[src/rtl/uart_rx_fifo_ctrl.sv]
// UART receive buffer: character FIFO with overrun and idle-timeout tracking
// and a registered interrupt, gated by a DISABLED/RUN enable FSM.
module uart_rx_fifo_ctrl #(
    parameter int unsigned PAYLOAD_BITS   = 8,
    parameter int unsigned FIFO_DEPTH     = 16,
    parameter int unsigned TIMEOUT_CYCLES = 4000
) (
    input  logic                          clk,
    input  logic                          resetn,
    input  logic                          rx_enable,
    input  logic                          rx_ready,
    input  logic [PAYLOAD_BITS-1:0]       rx_data,
    input  logic                          rd_en,
    input  logic                          flush,
    input  logic                          ovr_clr,
    input  logic [$clog2(FIFO_DEPTH):0]   irq_level,
    output logic [PAYLOAD_BITS-1:0]       rd_data,
    output logic                          rd_valid,
    output logic [$clog2(FIFO_DEPTH):0]   level,
    output logic                          empty,
    output logic                          full,
    output logic                          overrun,
    output logic                          timeout,
    output logic                          irq
);

    localparam int unsigned PW = $clog2(FIFO_DEPTH);
    localparam int unsigned LW = PW + 1;
    localparam int unsigned TW = $clog2(TIMEOUT_CYCLES + 1);

    typedef enum logic {
        ST_DISABLED = 1'b0,
        ST_RUN      = 1'b1
    } state_e;

    state_e                  state_q, state_d;
    logic                    run_c;

    logic [PAYLOAD_BITS-1:0] mem_q [FIFO_DEPTH];
    logic [PW-1:0]           wr_ptr_q, wr_ptr_d;
    logic [PW-1:0]           rd_ptr_q, rd_ptr_d;
    logic [LW-1:0]           level_q, level_d;
    logic [PAYLOAD_BITS-1:0] rd_data_q, rd_data_d;
    logic                    rd_valid_q, rd_valid_d;
    logic                    overrun_q, overrun_d;
    logic                    timeout_q, timeout_d;
    logic [TW-1:0]           tmo_cnt_q, tmo_cnt_d;
    logic                    irq_q, irq_d;

    logic                    empty_c, full_c;
    logic                    rd_acc_c, wr_acc_c, ovr_set_c, activity_c;

    // State register
    always_ff @(posedge clk) begin
        if (!resetn) state_q <= ST_DISABLED;
        else         state_q <= state_d;
    end

    // Next-state logic
    always_comb begin
        state_d = state_q;
        case (state_q)
            ST_DISABLED: if (rx_enable)  state_d = ST_RUN;
            ST_RUN:      if (!rx_enable) state_d = ST_DISABLED;
            default:     state_d = ST_DISABLED;
        endcase
    end

    // FSM outputs
    always_comb begin
        run_c = 1'b0;
        if (state_q == ST_RUN) run_c = 1'b1;
    end

    assign empty_c = (level_q == '0);
    assign full_c  = (level_q == LW'(FIFO_DEPTH));

    // Flush wins over everything; a read at full frees the slot for a same-cycle write.
    assign rd_acc_c   = rd_en && !empty_c && !flush;
    assign wr_acc_c   = run_c && rx_ready && !flush && (!full_c || rd_acc_c);
    assign ovr_set_c  = run_c && rx_ready && !flush && !wr_acc_c;
    assign activity_c = flush || wr_acc_c || rd_acc_c;

    always_comb begin
        wr_ptr_d   = wr_ptr_q;
        rd_ptr_d   = rd_ptr_q;
        level_d    = level_q;
        rd_data_d  = rd_data_q;
        rd_valid_d = rd_acc_c;
        overrun_d  = overrun_q;
        timeout_d  = timeout_q;
        tmo_cnt_d  = tmo_cnt_q;
        irq_d      = ((irq_level != '0) && (level_q >= irq_level)) || timeout_q || overrun_q;

        if (flush) begin
            wr_ptr_d = '0;
            rd_ptr_d = '0;
            level_d  = '0;
        end else begin
            if (wr_acc_c) wr_ptr_d = wr_ptr_q + PW'(1);
            if (rd_acc_c) begin
                rd_ptr_d  = rd_ptr_q + PW'(1);
                rd_data_d = mem_q[rd_ptr_q];
            end
            level_d = level_q + LW'(wr_acc_c) - LW'(rd_acc_c);
        end

        if (ovr_set_c)    overrun_d = 1'b1;
        else if (ovr_clr) overrun_d = 1'b0;

        // Idle counter saturates at the threshold and freezes while disabled.
        if (activity_c || empty_c)
            tmo_cnt_d = '0;
        else if (run_c && (tmo_cnt_q != TW'(TIMEOUT_CYCLES)))
            tmo_cnt_d = tmo_cnt_q + TW'(1);

        if (activity_c)                            timeout_d = 1'b0;
        else if (tmo_cnt_d == TW'(TIMEOUT_CYCLES)) timeout_d = 1'b1;
    end

    always_ff @(posedge clk) begin
        if (!resetn) begin
            wr_ptr_q   <= '0;
            rd_ptr_q   <= '0;
            level_q    <= '0;
            rd_data_q  <= '0;
            rd_valid_q <= 1'b0;
            overrun_q  <= 1'b0;
            timeout_q  <= 1'b0;
            tmo_cnt_q  <= '0;
            irq_q      <= 1'b0;
        end else begin
            wr_ptr_q   <= wr_ptr_d;
            rd_ptr_q   <= rd_ptr_d;
            level_q    <= level_d;
            rd_data_q  <= rd_data_d;
            rd_valid_q <= rd_valid_d;
            overrun_q  <= overrun_d;
            timeout_q  <= timeout_d;
            tmo_cnt_q  <= tmo_cnt_d;
            irq_q      <= irq_d;
        end
    end

    // Buffer RAM is not reset; the pointers define what is valid.
    always_ff @(posedge clk) begin
        if (resetn && wr_acc_c) mem_q[wr_ptr_q] <= rx_data;
    end

    assign rd_data  = rd_data_q;
    assign rd_valid = rd_valid_q;
    assign level    = level_q;
    assign empty    = empty_c;
    assign full     = full_c;
    assign overrun  = overrun_q;
    assign timeout  = timeout_q;
    assign irq      = irq_q;

endmodule
[config.mk]
export PLATFORM = ihp-sg13g2
export DESIGN_NAME = uart_rx_fifo_ctrl
export DESIGN_NICKNAME = d
export VERILOG_FILES = /design/src/rtl/uart_rx_fifo_ctrl.sv
export SDC_FILE = /design/constraint.sdc
export NUM_CORES = 1
export LEC_CHECK = 0
export BUFFER_PORTS_ARGS = -buffer_cell sg13g2_buf_1
export CAP_MARGIN = 20
export CORE_MARGIN = 20
export CORE_UTILIZATION = 65
export CTS_BUF_LIST = sg13g2_buf_8
export DETAILED_ROUTE_END_ITERATION = 8
export GPL_ROUTABILITY_DRIVEN = 0
export PLACE_DENSITY = 0.95
export SETUP_SLACK_MARGIN = 0.15
export SYNTH_ARGS = -nofsm -noshare
export SYNTH_HDL_FRONTEND = slang
export SYNTH_SLANG_ARGS = --single-unit
[constraint.sdc]
create_clock -name clk -period 2.3 [get_ports clk]
set_input_delay 0 -clock clk [delete_from_list [all_inputs] [get_ports clk]]
set_output_delay 0 -clock clk [all_outputs]
set_load 0.01 [all_outputs]
==> flow_metrics.env <==
export IMPL_path_cells="buf_1 -> nor4_2 -> a21oi_2 -> and4_2 -> nand3_1 -> mux2_1"
export IMPL_fin_cells=864
export IMPL_fin_crit_ps=1700
export IMPL_grt_pass1_wl_um=39900
export IMPL_dr_pass1_iters=4
export IMPL_cts_max_path_buffers=3
export IMPL_grt_overflow_total=0
export IMPL_antenna_found_initial=0
export IMPL_vias=5384
export IMPL_cts_tree="done"
export IMPL_cpLargestDelayFamily="simple AND/OR/NAND/NOR gates"
export IMPL_leakage_nw=406.3
export IMPL_ys_types=38
export IMPL_seq_area_frac_synth=0.5559
export IMPL_utilization=0.7913
export IMPL_first_iter_violations=404
export IMPL_wl_per_cell_um=29.41
export IMPL_fin_crit_sh=0.7392
export IMPL_htreeDepth=5
export IMPL_crit_type="flop to flop"
export IMPL_max_freq_mhz=588.2
export IMPL_drc=0
export IMPL_cts_resized=0
export IMPL_vias_per_cell=6.231
export IMPL_core_area_um2=21510
export IMPL_postCtsSetupBuffers=0
export IMPL_ys_dominant_reg_cell="dfrbpq_1"
export IMPL_synth_area_mux_share=0.2446
export IMPL_num_nets_final=880
export IMPL_taps=0
export IMPL_ys_warn_count=1
export IMPL_grt_max_degree=17
export IMPL_synth_compound_area_frac=0.02997
export IMPL_cts_made_buffers=49
export IMPL_grt_pass1_vias=5671
export IMPL_final_cell_mix="166 x dfrbpq_1, 166 x tiehi, 130 x mux2_1"
export IMPL_synthCells=618
export IMPL_final_max_slew_violation_count=0
export IMPL_clk_pin_slew_worst_paths_ps=30
export IMPL_antenna_cells=0
export IMPL_route_metal3_wl_um=10450
export IMPL_avgSynthCellArea_um2=23.67
export IMPL_drive_above_1_share=0.06597
export IMPL_drv_fanout=1
export IMPL_rows=38
export IMPL_cts_sinks=166
export IMPL_max_stage_delay_ps=490
export IMPL_status="finished with violations"
export IMPL_holdWs_ps=32.99
export IMPL_dieArea_um2=36110
export IMPL_maxSlewHeadroom=0.7668
export IMPL_ant_nets=0
export IMPL_syn_cell_area_um2=14630
export IMPL_area_delta_synth_final_pct=16.36
export IMPL_synth_comb_area_leader="multiplexers"
export IMPL_place_port_buffers=38
export IMPL_timing_final_hold_violations=0
export IMPL_arrival_ps=1880
export IMPL_crit_fanout=8
export IMPL_dp_hpwl_um=18210
export IMPL_final_setup_tns_ps=0
export IMPL_peakVddDrop_mv=2.074
export IMPL_stdcell_area_um2=17020
export IMPL_synth_simple_area_share=0.09029
export IMPL_rsz0062_at_grt="no"
export IMPL_p_per_area_nw_per_um2=391.0
export IMPL_initial_core_util=0.6801
export IMPL_violations="max-fanout violations"
export IMPL_layout_setup_ws_ps=599.8
export IMPL_min_path_type="input port to flop"
export IMPL_wl_metal2_um=13950
export IMPL_clk_latency_ps=300
export IMPL_io_pins=39
export IMPL_cts_root_buffer="buf_8"
export IMPL_die_y_um=190.0
export IMPL_synth_xor_area_share=0.02282
export IMPL_setup_viol_count_final=0
export IMPL_crit_path_top_delay_cell="nand3_1"
export IMPL_post_place_ws_ps=644.1
export IMPL_wirelength_um=25410
export IMPL_max_cap_violations=0
export IMPL_critPathBufInv=1
export IMPL_dp_cells=797
export IMPL_start_kind="flop"
export IMPL_place_area_um2=15640
export IMPL_synth_seq_cells=166
export IMPL_die_w_um=190.0
export IMPL_critPathCaptureType="flop"
export IMPL_p_total_mw=6.655
export IMPL_grt_usage=0.09625
export IMPL_tightest_slew_ps=584.6
export IMPL_metal4_length_um=997
export IMPL_hold_buffers=12
export IMPL_skew_ps=6.295
export IMPL_required_ps=2480
-- cells in the mapped netlist, types with 2 or more instances --
cell type,n,area share
a21oi_1,6,0.0037
a22oi_1,19,0.014
and2_1,14,0.0087
and3_1,4,0.0035
and4_2,2,0.0022
buf_1,30,0.015
buf_16,2,0.0062
buf_2,12,0.0074
buf_4,13,0.013
buf_8,6,0.0097
dfrbpq_1,166,0.56
inv_1,13,0.0048
mux2_1,130,0.16
mux4_1,32,0.083
nand2_1,26,0.013
nand2_2,2,0.0015
nand2b_1,9,0.0056
nand3_1,22,0.014
nand3b_1,3,0.0026
nand4_1,3,0.0022
nor2_1,33,0.016
nor2b_1,5,0.0031
nor3_1,11,0.0068
nor4_1,4,0.0030
o21ai_1,15,0.0093
or2_1,3,0.0019
xnor2_1,14,0.014
xor2_1,9,0.0089
-- sequential cells by signal, summed over array words and instances (netlist names) --
name	count
mem_q	128
tmo_cnt_q	12
rd_data	8
level	5
rd_ptr_q	4
wr_ptr_q	4
irq	1
overrun	1
rd_valid	1
state_q	1
timeout	1
-- metal layers --
layer   GRT usage  vias up  share of wire
Metal2     0.2573     2535           0.55
Metal3     0.1399      172           0.41
Metal1          -     2675              -
Metal4   0.001731        2          0.039
Metal5          0        -        0.00067
-- kinds of logic (layout without fill, tap and decap cells) --
family | Yosys count | count (layout)
AND/OR/NAND/NOR | 147 | 147
multiplexers | 162 | 162
other | 1 | 166
AO/OA/AOI/OAI | 43 | 43
XOR/XNOR | 23 | 23
flip-flops | 166 | 166
buffers and inverters | 76 | 157
-- worst paths after layout --
kind | from | to | slack (ps) | depth (start not counted)
setup / recovery | level[1] | mem_q[9][1] | 600 | 6
hold / removal | rd_en | overrun | 30 | 4
setup reg to reg | level[1] | mem_q[9][1] | 600 | 6
hold reg to reg | rd_data[0] | rd_data[0] | 290 | 2
-- worst min-delay path, cell delays in order --
cell and delay (ps):
buf_1 120, nor2_1 80, nand3_1 50, a21oi_1 50
-- power by group --
part	switching, mW	internal [mW]	total [mW]
clock	0.862	1.57	2.43
sequential	0.0182	3.97	3.99
combinational	0.129	0.111	0.240
-- final cells by class --
class                      instances  area, um2
clock inverter                     6      32.66
inverter                          13      70.76
sequential                       166       8132
fill                             728       4489
clock buffer                      49       1156
timing repair buffer              89      754.8
multi-input combinational        375       5672
tie                              166       1205
Power figures use the tool's default switching activity.
